`src/rtl/tickgen_pkg.sv`:
```
// Shared constants, types and helpers for the multi-channel tick generator.
package tickgen_pkg;

    localparam int TG_CNT_W       = 32;
    localparam int TG_DEFAULT_DIV = 100_000_000;

    typedef enum logic {
        PULSE,
        LEVEL
    } tickgen_mode_t;

    // A divisor of 0 behaves like 1: tick every cycle.
    function automatic logic [63:0] eff_div(input logic [63:0] d);
        return (d == 64'd0) ? 64'd1 : d;
    endfunction

endpackage

```
`src/rtl/tick_generator_multi_channel.sv`:
```
// One tick channel: counter, shadow divisor with pending flag, Tick/Level.
module tick_channel
    import tickgen_pkg::*;
#(
    parameter int CNT_W       = TG_CNT_W,
    parameter int DEFAULT_DIV = TG_DEFAULT_DIV
) (
    input  logic             Clock,
    input  logic             Reset,
    input  logic             i_en,
    input  logic             i_step,
    input  logic             i_sync,
    input  logic             i_wr,
    input  logic [CNT_W-1:0] i_div,
    output logic             o_tick,
    output logic             o_level,
    output logic [CNT_W-1:0] o_div
);

    logic [CNT_W-1:0] r_cnt;
    logic [CNT_W-1:0] r_div;
    logic [CNT_W-1:0] r_shadow;
    logic             r_pend;
    logic             r_tick;
    logic             r_level;

    logic [CNT_W-1:0] w_d;
    logic             w_wrap;
    logic             w_load;

    assign w_d    = CNT_W'(eff_div(64'(r_div)));
    assign w_wrap = i_en && (r_cnt == w_d - CNT_W'(1));
    // New divisors only land on a period boundary, or whenever idle.
    assign w_load = r_pend && (i_sync || !i_en || w_wrap);

    always_ff @(posedge Clock or posedge Reset) begin
        if (Reset) begin
            r_cnt    <= '0;
            r_div    <= CNT_W'(DEFAULT_DIV);
            r_shadow <= CNT_W'(DEFAULT_DIV);
            r_pend   <= 1'b0;
            r_tick   <= 1'b0;
            r_level  <= 1'b0;
        end else begin
            if (w_load) begin
                r_div  <= r_shadow;
                r_pend <= 1'b0;
            end
            // A write on the load edge is kept for the following boundary.
            if (i_wr) begin
                r_shadow <= i_div;
                r_pend   <= 1'b1;
            end
            if (i_sync) begin
                r_cnt  <= '0;
                r_tick <= 1'b0;
            end else if (i_en) begin
                if (w_wrap) begin
                    r_cnt   <= '0;
                    r_tick  <= 1'b1;
                    r_level <= ~r_level;
                end else begin
                    r_cnt  <= r_cnt + CNT_W'(1);
                    r_tick <= 1'b0;
                end
            end else begin
                r_cnt  <= '0;
                r_tick <= i_step;
                if (i_step) begin
                    r_level <= ~r_level;
                end
            end
        end
    end

    assign o_tick  = r_tick;
    assign o_level = r_level;
    assign o_div   = r_div;

endmodule

```
`src/rtl/tick_generator_multi.sv`:
```
// Multi-channel programmable tick generator; TICKGEN_SYNC_EN adds SyncStart
// to phase-align all channels.
module tick_generator_multi
    import tickgen_pkg::*;
#(
    parameter int NUM_CH      = 4,
    parameter int CNT_W       = TG_CNT_W,
    parameter int DEFAULT_DIV = TG_DEFAULT_DIV,
    localparam int CH_W       = (NUM_CH > 1) ? $clog2(NUM_CH) : 1
) (
    input  logic                    Clock,
    input  logic                    Reset,
    input  logic [NUM_CH-1:0]       Enable,
    input  logic [NUM_CH-1:0]       Step,
`ifdef TICKGEN_SYNC_EN
    input  logic                    SyncStart,
`endif
    input  logic                    CfgWrite,
    input  logic [CH_W-1:0]         CfgChannel,
    input  logic [CNT_W-1:0]        CfgDivisor,
    output logic [NUM_CH-1:0]       Tick,
    output logic [NUM_CH-1:0]       Level,
    output logic [NUM_CH*CNT_W-1:0] DivActive
);

    logic w_sync;

`ifdef TICKGEN_SYNC_EN
    assign w_sync = SyncStart;
`else
    assign w_sync = 1'b0;
`endif

    for (genvar g = 0; g < NUM_CH; g++) begin : g_ch
        logic w_wr;

        // Out-of-range channel numbers match no instance and are dropped.
        assign w_wr = CfgWrite && (CfgChannel == CH_W'(g));

        tick_channel #(
            .CNT_W      (CNT_W),
            .DEFAULT_DIV(DEFAULT_DIV)
        ) u_ch (
            .Clock  (Clock),
            .Reset  (Reset),
            .i_en   (Enable[g]),
            .i_step (Step[g]),
            .i_sync (w_sync),
            .i_wr   (w_wr),
            .i_div  (CfgDivisor),
            .o_tick (Tick[g]),
            .o_level(Level[g]),
            .o_div  (DivActive[g*CNT_W +: CNT_W])
        );
    end

endmodule

```
`config.mk`:
```
export PLATFORM = ihp-sg13g2
export DESIGN_NAME = tick_generator_multi
export DESIGN_NICKNAME = d
export VERILOG_FILES = /design/src/rtl/tickgen_pkg.sv /design/src/rtl/tick_generator_multi_channel.sv /design/src/rtl/tick_generator_multi.sv
export SDC_FILE = /design/constraint.sdc
export NUM_CORES = 1
export LEC_CHECK = 0
export BUFFER_PORTS_ARGS = -buffer_cell sg13g2_buf_2
export CORE_MARGIN = 20
export CORE_UTILIZATION = 65
export DETAILED_ROUTE_END_ITERATION = 8
export PLACE_DENSITY = 0.95
export RECOVER_POWER = 25
export SLEW_MARGIN = 20
export SYNTH_ARGS = -nofsm -noshare
export SYNTH_HDL_FRONTEND = slang
export SYNTH_SLANG_ARGS = --single-unit
```
`constraint.sdc`:
```
create_clock -name Clock -period 24.4 [get_ports Clock]
set_clock_uncertainty 0.15 [all_clocks]
set_input_delay 7.32 -clock Clock [delete_from_list [all_inputs] [get_ports Clock]]
set_output_delay 7.32 -clock Clock [all_outputs]
set_load 0.02 [all_outputs]
```
`ihp-sg13g2_excerpts/config.mk`:
```
# Excerpt of ihp-sg13g2/config.mk
# The design's config.mk overrides what is set with ?=.
export DONT_USE_CELLS += \
sg13g2_lgcp_1 \
sg13g2_sighold \
sg13g2_slgcp_1 \
sg13g2_dfrbp_2
export IO_PLACER_V ?= Metal2
export IO_PLACER_H ?= Metal3
export CORE_MARGIN ?= 17.5
export PLACE_DENSITY ?= 0.65
export MIN_ROUTING_LAYER    ?= Metal2
export MAX_ROUTING_LAYER    ?= Metal5
```
`ihp-sg13g2_excerpts/tech.lef`:
```
# Excerpt of ihp-sg13g2/lef/sg13g2_tech.lef
LAYER Metal1
  TYPE ROUTING ;
  DIRECTION HORIZONTAL ;
  PITCH 0.42 ;
  WIDTH 0.16 ;
END Metal1
LAYER Metal2
  TYPE ROUTING ;
  DIRECTION VERTICAL ;
  PITCH 0.48 ;
  WIDTH 0.20 ;
END Metal2
LAYER Metal3
  TYPE ROUTING ;
  DIRECTION HORIZONTAL ;
  PITCH 0.42 ;
  WIDTH 0.20 ;
END Metal3
LAYER Metal4
  TYPE ROUTING ;
  DIRECTION VERTICAL ;
  PITCH 0.48 ;
  WIDTH 0.20 ;
END Metal4
LAYER Metal5
  TYPE ROUTING ;
  DIRECTION HORIZONTAL ;
  PITCH 0.42 ;
  WIDTH 0.20 ;
END Metal5
# Excerpt of ihp-sg13g2/lef/sg13g2_stdcell.lef
SITE CoreSite
  CLASS CORE ;
  SIZE 0.48 BY 3.78 ;
END CoreSite
```
`ihp-sg13g2_excerpts/setRC.tcl`:
```
# Excerpt of ihp-sg13g2/setRC.tcl
# Resistance in kohm and capacitance in pF, per um of wire. Final timing uses extracted values instead.
set_layer_rc -layer Metal2 -resistance 2.53519E-03 -capacitance 1.69121E-04
set_layer_rc -layer Metal3 -resistance 1.54329E-03 -capacitance 1.82832E-04
set_layer_rc -layer Metal4 -resistance 6.31424E-04 -capacitance 1.66454E-04
set_layer_rc -layer Metal5 -resistance 6.84051E-04 -capacitance 8.57431E-05
set_wire_rc -signal -resistance 2.07259E-03 -capacitance 1.73072E-04
set_wire_rc -clock -resistance 2.48603E-03 -capacitance 1.44812E-04
```
`ihp-sg13g2_excerpts/cells.lib`:
```
/* An excerpt, not the whole library; the values are those that the flow read. Cells: for some kinds
   of gate, the type with the most total area after synthesis of run 1. Some cells of the worst
   setup path after synthesis of run 1 are included. Delay tables are given for some arcs of that
   path, cut to the rows and columns near its slews and loads. Of an arc's conditions, only those
   that set its delay on the path are kept. Further tables are examples, with their first few index
   points only. Other cells, attributes and tables are omitted. */
/* ihp-sg13g2/lib/sg13g2_stdcell_typ_1p20V_25C.lib */
library (sg13g2_stdcell_typ_1p20V_25C) {
  delay_model : table_lookup;
  capacitive_load_unit (1,pf);
  leakage_power_unit : "1pW";
  time_unit : "1ns";
  voltage_unit : "1V";
  nom_temperature : 25;
  nom_voltage : 1.2;
  operating_conditions (sg13g2_stdcell_typ_1p20V_25C) {
    process : 1;
    temperature : 25;
    voltage : 1.2;
  }
  power_lut_template (POWER_7x7ds1) {
    variable_1 : input_transition_time;
    variable_2 : total_output_net_capacitance;
  }
  lu_table_template (TIMING_DELAY_7x7ds1) {
    variable_1 : input_net_transition;
    variable_2 : total_output_net_capacitance;
  }
  power_lut_template (passive_POWER_7x1ds1) {
    variable_1 : input_transition_time;
  }
  cell (sg13g2_buf_1) {
    area : 7.2576;
    pin (X) {
      direction : "output";
      function : "A";
      max_capacitance : 0.3;
      timing () {
        related_pin : "A";
        timing_sense : positive_unate;
        timing_type : combinational;
        cell_rise (TIMING_DELAY_7x7ds1) {
          index_1 ("0.0186, 0.0966, 0.174, 0.3294");
          index_2 ("0.0234, 0.039, 0.0648");
          values ( \
            "0.115315, 0.158891, 0.230819", \
            "0.149228, 0.192875, 0.26469", \
            "0.170779, 0.214343, 0.286279", \
            "0.202704, 0.246186, 0.317797" \
          );
        }
      }
    }
    pin (A) {
      direction : "input";
      capacitance : 0.00226339;
    }
  }
  cell (sg13g2_dfrbpq_1) {
    area : 48.9888;
    cell_leakage_power : 510.516;
    pin (Q) {
      direction : "output";
      function : "IQ";
      max_capacitance : 0.3;
    }
    pin (CLK) {
      direction : "input";
      capacitance : 0.00276968;
      internal_power () {
        rise_power (passive_POWER_7x1ds1) {
          index_1 ("0.0186, 0.0966");
          values ( \
            "0.0110468, 0.0106605" \
          );
        }
      }
    }
    pin (D) {
      direction : "input";
      capacitance : 0.00141962;
    }
    pin (RESET_B) {
      direction : "input";
      capacitance : 0.00508666;
    }
    ff (IQ,IQN) {
      clear : "RESET_B'";
      clocked_on : "CLK";
      next_state : "D";
    }
  }
  cell (sg13g2_mux2_1) {
    area : 18.144;
    cell_leakage_power : 246.339;
    pin (X) {
      direction : "output";
      function : "(!S*A0)+(S*A1)";
      max_capacitance : 0.3;
      timing () {
        related_pin : "S";
        timing_sense : negative_unate;
        timing_type : combinational;
        when : "(A0 * !A1)";
        cell_fall (TIMING_DELAY_7x7ds1) {
          index_1 ("0.174, 0.3294");
          index_2 ("0.001, 0.0234, 0.039");
          values ( \
            "0.193266, 0.259153, 0.295551", \
            "0.223782, 0.289763, 0.326061" \
          );
        }
      }
      internal_power () {
        related_pin : "S";
        rise_power (POWER_7x7ds1) {
          index_1 ("0.0186, 0.0966");
          index_2 ("0.001, 0.0234, 0.039");
          values ( \
            "0.00907677, 0.00945737, 0.00948487", \
            "0.00898543, 0.00934673, 0.00940513" \
          );
        }
      }
    }
    pin (A0) {
      direction : "input";
      capacitance : 0.00278055;
    }
    pin (A1) {
      direction : "input";
      capacitance : 0.00288461;
    }
    pin (S) {
      direction : "input";
      capacitance : 0.00505031;
    }
  }
  cell (sg13g2_nand2b_1) {
    area : 9.072;
    pin (Y) {
      direction : "output";
      function : "!(!A_N*B)";
      max_capacitance : 0.3;
      timing () {
        related_pin : "B";
        timing_sense : negative_unate;
        timing_type : combinational;
        cell_rise (TIMING_DELAY_7x7ds1) {
          index_1 ("0.0186, 0.0966, 0.174");
          index_2 ("0.001, 0.0234");
          values ( \
            "0.0261567, 0.0904872", \
            "0.0523392, 0.133828", \
            "0.0661732, 0.168479" \
          );
        }
      }
    }
    pin (A_N) {
      direction : "input";
      capacitance : 0.00224218;
    }
    pin (B) {
      direction : "input";
      capacitance : 0.00302537;
    }
  }
  cell (sg13g2_nor2_1) {
    area : 7.2576;
    cell_leakage_power : 82.9235;
    pin (Y) {
      direction : "output";
      function : "!(A+B)";
      max_capacitance : 0.3;
    }
    pin (A) {
      direction : "input";
      capacitance : 0.00304068;
    }
    pin (B) {
      direction : "input";
      capacitance : 0.00291906;
    }
  }
  cell (sg13g2_nor2b_1) {
    area : 9.072;
    pin (Y) {
      direction : "output";
      function : "!(A+!B_N)";
      max_capacitance : 0.3;
      timing () {
        related_pin : "B_N";
        timing_sense : positive_unate;
        timing_type : combinational;
        cell_fall (TIMING_DELAY_7x7ds1) {
          index_1 ("0.0186, 0.0966");
          index_2 ("0.001, 0.0234");
          values ( \
            "0.0589287, 0.112919", \
            "0.0923238, 0.147495" \
          );
        }
      }
    }
    pin (A) {
      direction : "input";
      capacitance : 0.00292348;
    }
    pin (B_N) {
      direction : "input";
      capacitance : 0.00226593;
    }
  }
  cell (sg13g2_xnor2_1) {
    area : 14.5152;
    cell_leakage_power : 194.767;
    pin (Y) {
      direction : "output";
      function : "!(A^B)";
      max_capacitance : 0.3;
    }
    pin (A) {
      direction : "input";
      capacitance : 0.00562179;
    }
    pin (B) {
      direction : "input";
      capacitance : 0.00508831;
    }
  }
}
```
# After elaboration in Yosys (flattened, before gate mapping)
# Index checks and enable logic that the tools add are counted.
# Widths: inputs -> output; s select.
totals:
  ramBits: 0
  latchBits: 0
  wordCells: 124
  inputBits: 45
  ff_bits: 396
  mem_bits_ro: 0
  memories: 0
classes:
  n_eq_ne: 11
  n_mul: 0
  div_mod_pow: 0
  muxes: 40
  n_lt_le_gt_ge: 0
  n_shift: 0
  add_sub_neg: 8
  bitwise_logic: 4
  n_reduce_logical: 37
op_table:
  columns: ["op", "n"]
  rows:
  - ["$mux 32", 12]
  - ["$add 32x1->32 const B", 4]
  - ["$eq 32x32->1", 4]
  - ["$logic_not 32->1", 4]
  - ["$sub 32x1->32 const B", 4]
  - ["$mux 1", 28]
  - ["$reduce_bool 2->1", 8]
  - ["$logic_and 1x1->1", 12]
  - ["$ne 2x1->1 const B", 4]
  - ["$reduce_and 2->1", 4]
  - ["$eq 2x2->1 const B", 2]
  - ["$logic_not 1->1", 4]
  - ["$logic_or 1x1->1", 4]
  - ["$not 1->1", 4]
  - ["$eq 2x1->1 const B", 1]
  - ["$logic_not 2->1", 1]

# Depth between registers and ports, before layout
# Gate-level depths: netlist of run 1.
logic_depth:
  ltp_word: 9
  ltp_mapped: 18

# By module
# From an unflattened synthesis of run 1, not the netlist that was laid out.
hier_totals:
  cells_unflattened: 2223
  area_unflattened_um2: 40906.7
by_module_without_submodules:
  columns: ["module", "n_inst", "cells_each", "seq_area_each_um2", "area_per_inst_um2"]
  rows:
  - ["tick_channel", 4, 554, 4849.9, 10205.8]
  - ["tick_generator_multi", 1, 7, 0.0, 83.5]

# Least setup slack after synthesis of run 1
# OpenSTA, ideal clock, no wires.
synth_path:
  path_type: "input-to-reg"
  start: "input CfgWrite"
  end: "register g_ch[0].u_ch.r_shadow[10]"
  setup_slack_ns: 16.157
  t_arrival_ns: 7.971
  path_stages: 5
  setup_ns: 0.122
  cell_sequence: "nor2b_1 > nand2b_1 > buf_1 > buf_1 > mux2_1"
synth_via:
  elab_chain_cells: 1
synth_rtl:
  columns: ["item", "line_no", "rtl"]
  rows:
  - ["from (decl)", "tick_generator_multi.sv:18", "input logic CfgWrite,"]
  - ["$logic_and 1x1->1", "tick_generator_multi.sv:38", "assign w_wr = CfgWrite && (CfgChannel == CH_W'(g));"]
  - ["to (signal assigned)", "tick_generator_multi_channel.sv:40", "r_shadow <= CNT_W'(DEFAULT_DIV);"]
  - ["to (signal assigned)", "tick_generator_multi_channel.sv:51", "r_shadow <= i_div;"]
  - ["to (decl)", "tick_generator_multi_channel.sv:22", "logic [CNT_W-1:0] r_shadow;"]
# No other way between the ends.
# A chain may end at the register's enable or synchronous reset.

# The excerpt's cells in the synthesized netlist of run 1
synth_cell_usage:
  columns: ["cell", "n", "area_um2"]
  rows:
  - ["dfrbpq_1", 396, 19399.6]
  - ["mux2_1", 228, 4136.8]
  - ["xnor2_1", 126, 1828.9]
  - ["nor2_1", 218, 1582.2]
  - ["buf_1", 184, 1335.4]
  - ["nand2b_1", 44, 399.2]
  - ["nor2b_1", 35, 317.5]
  - ["other types (31)", 1157, 12320.9]
  - ["all cells", 2388, 41320.5]

# Cell delays on the worst setup path before layout of run 1
# OpenSTA, ideal clock, no wires.
synth_launch:
  path_type: "input-to-reg"
  input_arrival_ns: 7.3200
synth_path_arcs:
  columns: ["cell", "pins", "edges", "in_slew_ns", "fanout", "output_load_pF", "cell_delay_ns", "t_out_ns"]
  rows:
  - ["nor2b_1", "B_N->Y", "fall->fall", 0.0000, 2, 0.0058, 0.0624, 7.3824]
  - ["nand2b_1", "B->Y", "fall->rise", 0.0315, 1, 0.0023, 0.0344, 7.4168]
  - ["buf_1", "A->X", "rise->rise", 0.0265, 9, 0.0246, 0.1222, 7.5390]
  - ["buf_1", "A->X", "rise->rise", 0.1087, 10, 0.0510, 0.2296, 7.7686]
  - ["mux2_1", "S->X", "rise->fall", 0.2151, 1, 0.0014, 0.2026, 7.9712]
synth_capture:
  t_arrival_ns: 7.9712
  t_required_ns: 24.1283
  setup_slack_ns: 16.1572

==> impl_results.md, run 1 <==
* Proportion of synthesized chip area in sequential cells at 46.9%
* Pin count of the biggest net entering global routing at 9
* CTS H-Tree Depth at 3
* Post_cts resized at 0
* Placement row count at 65
* Boundary pin count at 181
* Required @ worst endpoint at 24.40 ns
* Routed wirelength normalized by instance count at 35.9 um
* Clock edge transition at the registers on the reported setup and hold paths at 0.03 ns
* Worst Setup Slack post-DPL at 15.12 ns
* Number of clock sinks at 396
* Congestion Overflow GR at 0
* Wire length of the first global-routing pass at 132000 um
* YS warnings at 1
* Final worst slack at 15.39 ns
* Total via count in the routed design at 18000
* Final GP Congestion at 0.570
* TNS Setup at 0 ns
* Y dimension of the die at 292 um
* List of cells traversed by the critical path: buf_2, inv_1, buf_1, buf_1, buf_1, buf_1, buf_1, buf_1
* Source-to-sink clock delay at the later pin of the worst-skew pair at 0.34 ns
* Pwr dens at 48.5 nW/um2
* Number of buffers inserted by hold repair at cts at 0
* Metal3 usage in global routing at 19.3%
* Die Area at 85300 um2
* Setup repair bufs after CTS at 0
* Antenna violations before repair at 0
* Vias in the first global route at 17300
* Worst setup slack for register-to-register paths at 20.17 ns
* Area of all placed cells without fillers at 43500 um2
* TritonCTS clock tree: done
* Overall Global Routing Usage at 13.1%
* Largest incremental delay on the critical path at 0.26 ns
* Crit path launch type: input port
* Area after DPL at 40700 um2
* Seq cells post-synth at 396
* Total CTS buffers at 59
* Arrival @ worst endpoint at 9.02 ns
* Count of endpoints failing setup in the final report at 0
* 1st-pass router iterations at 5
* Max-slew headroom at 69.2%
* Post-Syn Area per Cell at 17.3 um2
* Number of antenna cells inserted at 0
* Number of max-fanout violations in the final report at 0
* Number of instances in the synthesized netlist at 2388
* Period Utilization, post-route at 36.9%
* Peak supply drop at 0.000710 V
* Kind of capture point of the worst setup path: async pin
* Synthesized area at 41300 um2
* Detailed-route DRC error count at 0
* Hold slack final at 0.121 ns
* Number of tap cells inserted at 0
* Count of distinct cell types in the synthesized netlist at 38
* Area grow syn2layout at 5.18%
* Busiest layer in global routing: Metal2
* Detail Route Antenna Nets at 0
* Metal2 track demand over resource at 33.5%
* Highest Clock Rate at 111 MHz
* Routing usage on Metal4 at 1.35%
* RSZ-0062 raised after global routing: false
* Minimum period implied by the final worst setup slack at 9.01 ns
* Port Buffer Count at 180
* Final hold violation count at 0
* Start-to-end type of the worst setup path: in2async
* Final routed wirelength across all metal layers at 87800 um
* Share of final-layout standard cells stronger than drive strength 1 at 11.2%
* Leakage power at 1.49 uW
* Clock root buffer master: sg13g2_buf_8
* Most common cell type on the critical path: sg13g2_buf_1
* # nets final at 2486
* Pins over their slew limit at 0
* Result of the run: completed
* Tightest Hold Check Type: reg2reg
* Vias per cell at 7.37
* Least-Margin Pin Slew at 0.772 ns
* Violation count after the first detailed-route iteration at 1719
* Core area at 61800 um2
* Net Count, Synth at 2433
* Effective utilization at floorplan at 66.9%
* Fill cell total of the finished layout at 2481
* Slowest cell on crit path: sg13g2_buf_1
* Max Cap Violations at 0
* Hpwl dp at 65400 um
* Clock Tree Buf Depth at 3
* Critical path fanouts, max at 8
* Horiz. Die Dim at 292 um
## path summary, 6_finish.rpt
path | to | startpoint | depth (start not counted)
min in group asynchronous | g_ch[2].u_ch.r_cnt[11] | Reset | 2
worst min-delay path | g_ch[2].u_ch.o_level | g_ch[2].u_ch.o_level | 1
worst min register to register | g_ch[2].u_ch.o_level | g_ch[2].u_ch.o_level | 1
worst max register to register | g_ch[2].u_ch.o_div[29] | g_ch[2].u_ch.o_div[5] | 14
max in group Clock | g_ch[2].u_ch.o_div[29] | Enable[2] | 8
worst max-delay path | g_ch[0].u_ch.r_pend | Reset | 8
## power by group
group / internal (uW) / switching [uW] / total (uW)
clock network: 358 / 191 / 550
registers: 1030 / 123 / 1150
logic: 178 / 226 / 405
total: 1570 / 540 / 2110
## cell usage after synthesis (all sizes together)
cell / count / area, um2
a21oi: 50 / 454
or2: 20 / 181
and2: 35 / 319
o21ai: 100 / 907
dfrbpq: 396 / 19400
and4: 25 / 363
nand2b: 45 / 414
a221oi: 20 / 290
mux2: 228 / 4140
a22oi: 17 / 184
nand3: 101 / 916
nor3: 71 / 702
nand3b: 18 / 229
nand2: 138 / 1020
a21o: 19 / 241
nor4: 59 / 860
nor2b: 36 / 330
mux4: 1 / 38.1
or4: 16 / 232
or3: 15 / 191
buf: 332 / 3280
xor2: 116 / 1680
nor2: 219 / 1590
inv: 97 / 528
and3: 22 / 279
nand4: 66 / 719
xnor2: 126 / 1830
## layout make-up
cell class / count / area (um2) / share of cell area [%]
timing repair buffer: 324 / 2670 / 6.14
inverter: 97 / 528 / 1.21
multi-input combinational: 1563 / 18100 / 41.7
clock inverter: 1 / 10.9 / 0.0250
sequential: 396 / 19400 / 44.6
clock buffer: 65 / 2750 / 6.33
## cell families (layout without fill, tap and decap cells)
kind of cell              after synthesis  in the layout  synth area share [%]
xor gates and xnor gates              242            242                  8.50
and+or+nand+nor                       886            886                  20.2
buffers and inverters                 429            487                  9.21
AOI/OAI and AO/OA                     206            206                  5.03
DFF                                   396            396                  46.9
muxes                                 229            229                  10.1
## flip-flops by register name, summed over array words and instances, names as in the netlist
register and flops:
g_ch.u_ch.r_cnt 128, g_ch.u_ch.r_pend 4, g_ch.u_ch.r_shadow 128, g_ch.u_ch.o_level 4, g_ch.u_ch.o_div 128, g_ch.u_ch.o_tick 4
## through the flow
step | util (%) | instances | power (uW)
after global placement | 65.9 | 2380 | 1530
after global routing | 70.3 | 2446 | 2170
final | 70.3 | 2446 | 2110
after detailed placement | 65.9 | 2380 | 1550
after CTS | 70.4 | 2446 | 2100
after floorplan | - | 2388 | 1440
## worst max-delay path: cells and delay by family
kind     cells  cell delay (ns)
buf+inv      8             1.69
## metal layers
layer | up-vias | routed length, um
Metal4 | 46 | 7670
Metal5 | - | 359
Metal3 | 1151 | 36600
Metal2 | 8464 | 43200
Metal1 | 8377 | -
## cell usage in the layout (no fill, tap or decap), drive strengths merged, types with 17 or more instances in the layout
master	n
xor2	116
nand2	138
a21o	19
nand2b	45
a22oi	17
inv	98
nor3	71
nor4	59
nor2b	36
buf	389
dfrbpq	396
a21oi	50
and3	22
a221oi	20
and4	25
mux2	228
or2	20
and2	35
nor2	219
nand4	66
xnor2	126
o21ai	100
nand3	101
nand3b	18
(Power assumes the default switching activity.)
==> run 2: changes to the inputs <==
- CORE_UTILIZATION: 65 -> 61
- PLACE_DENSITY: 0.95 -> 0.93
- clock period: 24.4 -> 8.6 ns (I/O delays scaled with it)
==> impl_results.md, run 2 (synthesized netlist as in run 1, its figures left out) <==
* Result of the run: completed
* Number of clock sinks at 396
* Count of cells along the worst hold path at 1
* Core area at 66700 um2
* Port Buffer Count at 180
* 1st-pass router iterations at 5
* Highest Clock Rate at 239 MHz
* # nets final at 2486
* Source-to-sink clock delay at the later pin of the worst-skew pair at 0.35 ns
* Hold slack final at 0.127 ns
* Start-to-end type of the worst setup path: reg2reg
* Post_cts resized at 0
* Arrival @ worst endpoint at 4.25 ns
* Effective utilization at floorplan at 61.9%
* Detail Route Antenna Nets at 0
* Critical path fanouts, max at 8
* Setup repair bufs after CTS at 0
* Tightest Hold Check Type: reg2reg
* Source of the worst register-to-register timing path: g_ch[1].u_ch.o_div[13]
* Count of endpoints failing setup in the final report at 0
* Clock Tree Buf Depth at 3
* Boundary pin count at 181
* Vias per cell at 7.30
* Violation count after the first detailed-route iteration at 1555
* Y dimension of the die at 300 um
* Clock root buffer master: sg13g2_buf_8
* Antenna violations before repair at 0
* Number of max-fanout violations in the final report at 0
* Area grow syn2layout at 5.15%
* Share of final-layout standard cells stronger than drive strength 1 at 11.3%
* Worst Setup SP: g_ch[1].u_ch.o_div[13]
* Count of cells along the worst register-to-register path at 12
* Leakage power at 1.78 uW
* Horiz. Die Dim at 300 um
* List of cells traversed by the critical path: nand4_1, or4_1, nor4_1, nor4_1, mux2_1, nand3_1, or4_1, o21ai_1, and2_2, buf_1, buf_1, mux2_1
* Highest-count cells in the layout ignoring fill and taps: sg13g2_dfrbpq_1, sg13g2_mux2_1, sg13g2_nor2_1
* Overall Global Routing Usage at 12.5%
* Max Cap Violations at 0
* CP Depth at 12
* TNS Setup at 0 ns
* Pwr dens at 138 nW/um2
* Congestion Overflow GR at 0
* Destination of the worst hold path: g_ch[2].u_ch.o_level
* Number of buffers inserted by hold repair at cts at 0
* Placement row count at 68
* Max-slew headroom at 68.9%
* CTS H-Tree Depth at 3
* Most common cell after layout, fill and taps aside: sg13g2_dfrbpq_1
* Crit path max-delay family: simple AND/OR/NAND/NOR gates
* Pin count of the biggest net entering global routing at 9
* TritonCTS clock tree: done
* Critical path buffer and inverter count at 2
* Required @ worst endpoint at 8.67 ns
* Hpwl dp at 66300 um
* Slowest cell on crit path: sg13g2_nor4_1
* Clock edge transition at the registers on the reported setup and hold paths at 0.03 ns
* Worst setup slack for register-to-register paths at 4.42 ns
* Final GP Congestion at 0.546
* Kind of capture point of the worst setup path: register
* Core Util, Final at 65.1%
* Number of antenna cells inserted at 0
* Wire length of the first global-routing pass at 131000 um
* Final routed wirelength across all metal layers at 87900 um
* Total via count in the routed design at 17800
* Routed wirelength normalized by instance count at 35.9 um
* Launch instance of the worst min-delay path: g_ch[2].u_ch.o_level
* Final hold violation count at 0
* Least-Margin Pin Slew at 0.780 ns
* Minimum period implied by the final worst setup slack at 4.18 ns
* Total CTS buffers at 59
* Period Utilization, post-route at 48.6%
* Detailed-route DRC error count at 0
* Crit path launch type: register
* Peak supply drop at 0.00246 V
* Pins over their slew limit at 0
* Largest incremental delay on the critical path at 0.49 ns
* RSZ-0062 raised after global routing: false
* Vias in the first global route at 17300
* Number of tap cells inserted at 0
* Die Area at 90200 um2
* Endpoint of the lowest-slack register-to-register path: g_ch[1].u_ch.o_div[3]
run 2: routing by layer:
layer   share of wire (%)  routed length (um)  vias to the layer above  GRT usage, %
Metal1                  -                   -                     8387             -
Metal2                 50               43600                     8441          31.5
Metal3                 43               37400                      993          18.7
Metal4                7.6                6700                       23          1.13
Metal5               0.16                 137                        -             0
run 2: how the worst max path moves through the flow:
stage,slack (ns),end
global placement,4.48,g_ch[0].u_ch.r_cnt[1]
finish,4.42,g_ch[1].u_ch.o_div[3]
global route,4.27,g_ch[1].u_ch.o_div[3]
floorplan,2.31,g_ch[0].u_ch.o_div[0]
CTS,4.72,g_ch[0].u_ch.r_shadow[25]
detailed placement,4.39,g_ch[1].u_ch.o_level
run 2: power by group:
| group | internal [uW] | switching [uW] | total (uW) |
|---|---|---|---|
| combinational | 505 | 634 | 1140 |
| clock | 1020 | 545 | 1560 |
| sequential | 2920 | 349 | 3270 |
run 2: per-stage QoR:
step | area, um2 | worst slack [ns] | instances | power (uW)
after global placement | 40700 | 4.48 | 2380 | 4330
final | 43400 | 4.42 | 2446 | 5970
after CTS | 43500 | 4.72 | 2446 | 5950
after floorplan | 41300 | 2.31 | 2388 | 4040
after detailed placement | 40700 | 4.39 | 2380 | 4390
after global routing | 43400 | 4.27 | 2446 | 6150
run 2: cell type report:
type,instances,area (um2)
Clock buffer,65,2750
Fill cell,2944,23300
Timing Repair Buffer,324,2670
Clock inverter,1,10.9
Sequential cell,396,19400
Multi-Input combinational cell,1563,18100
Inverter,97,528
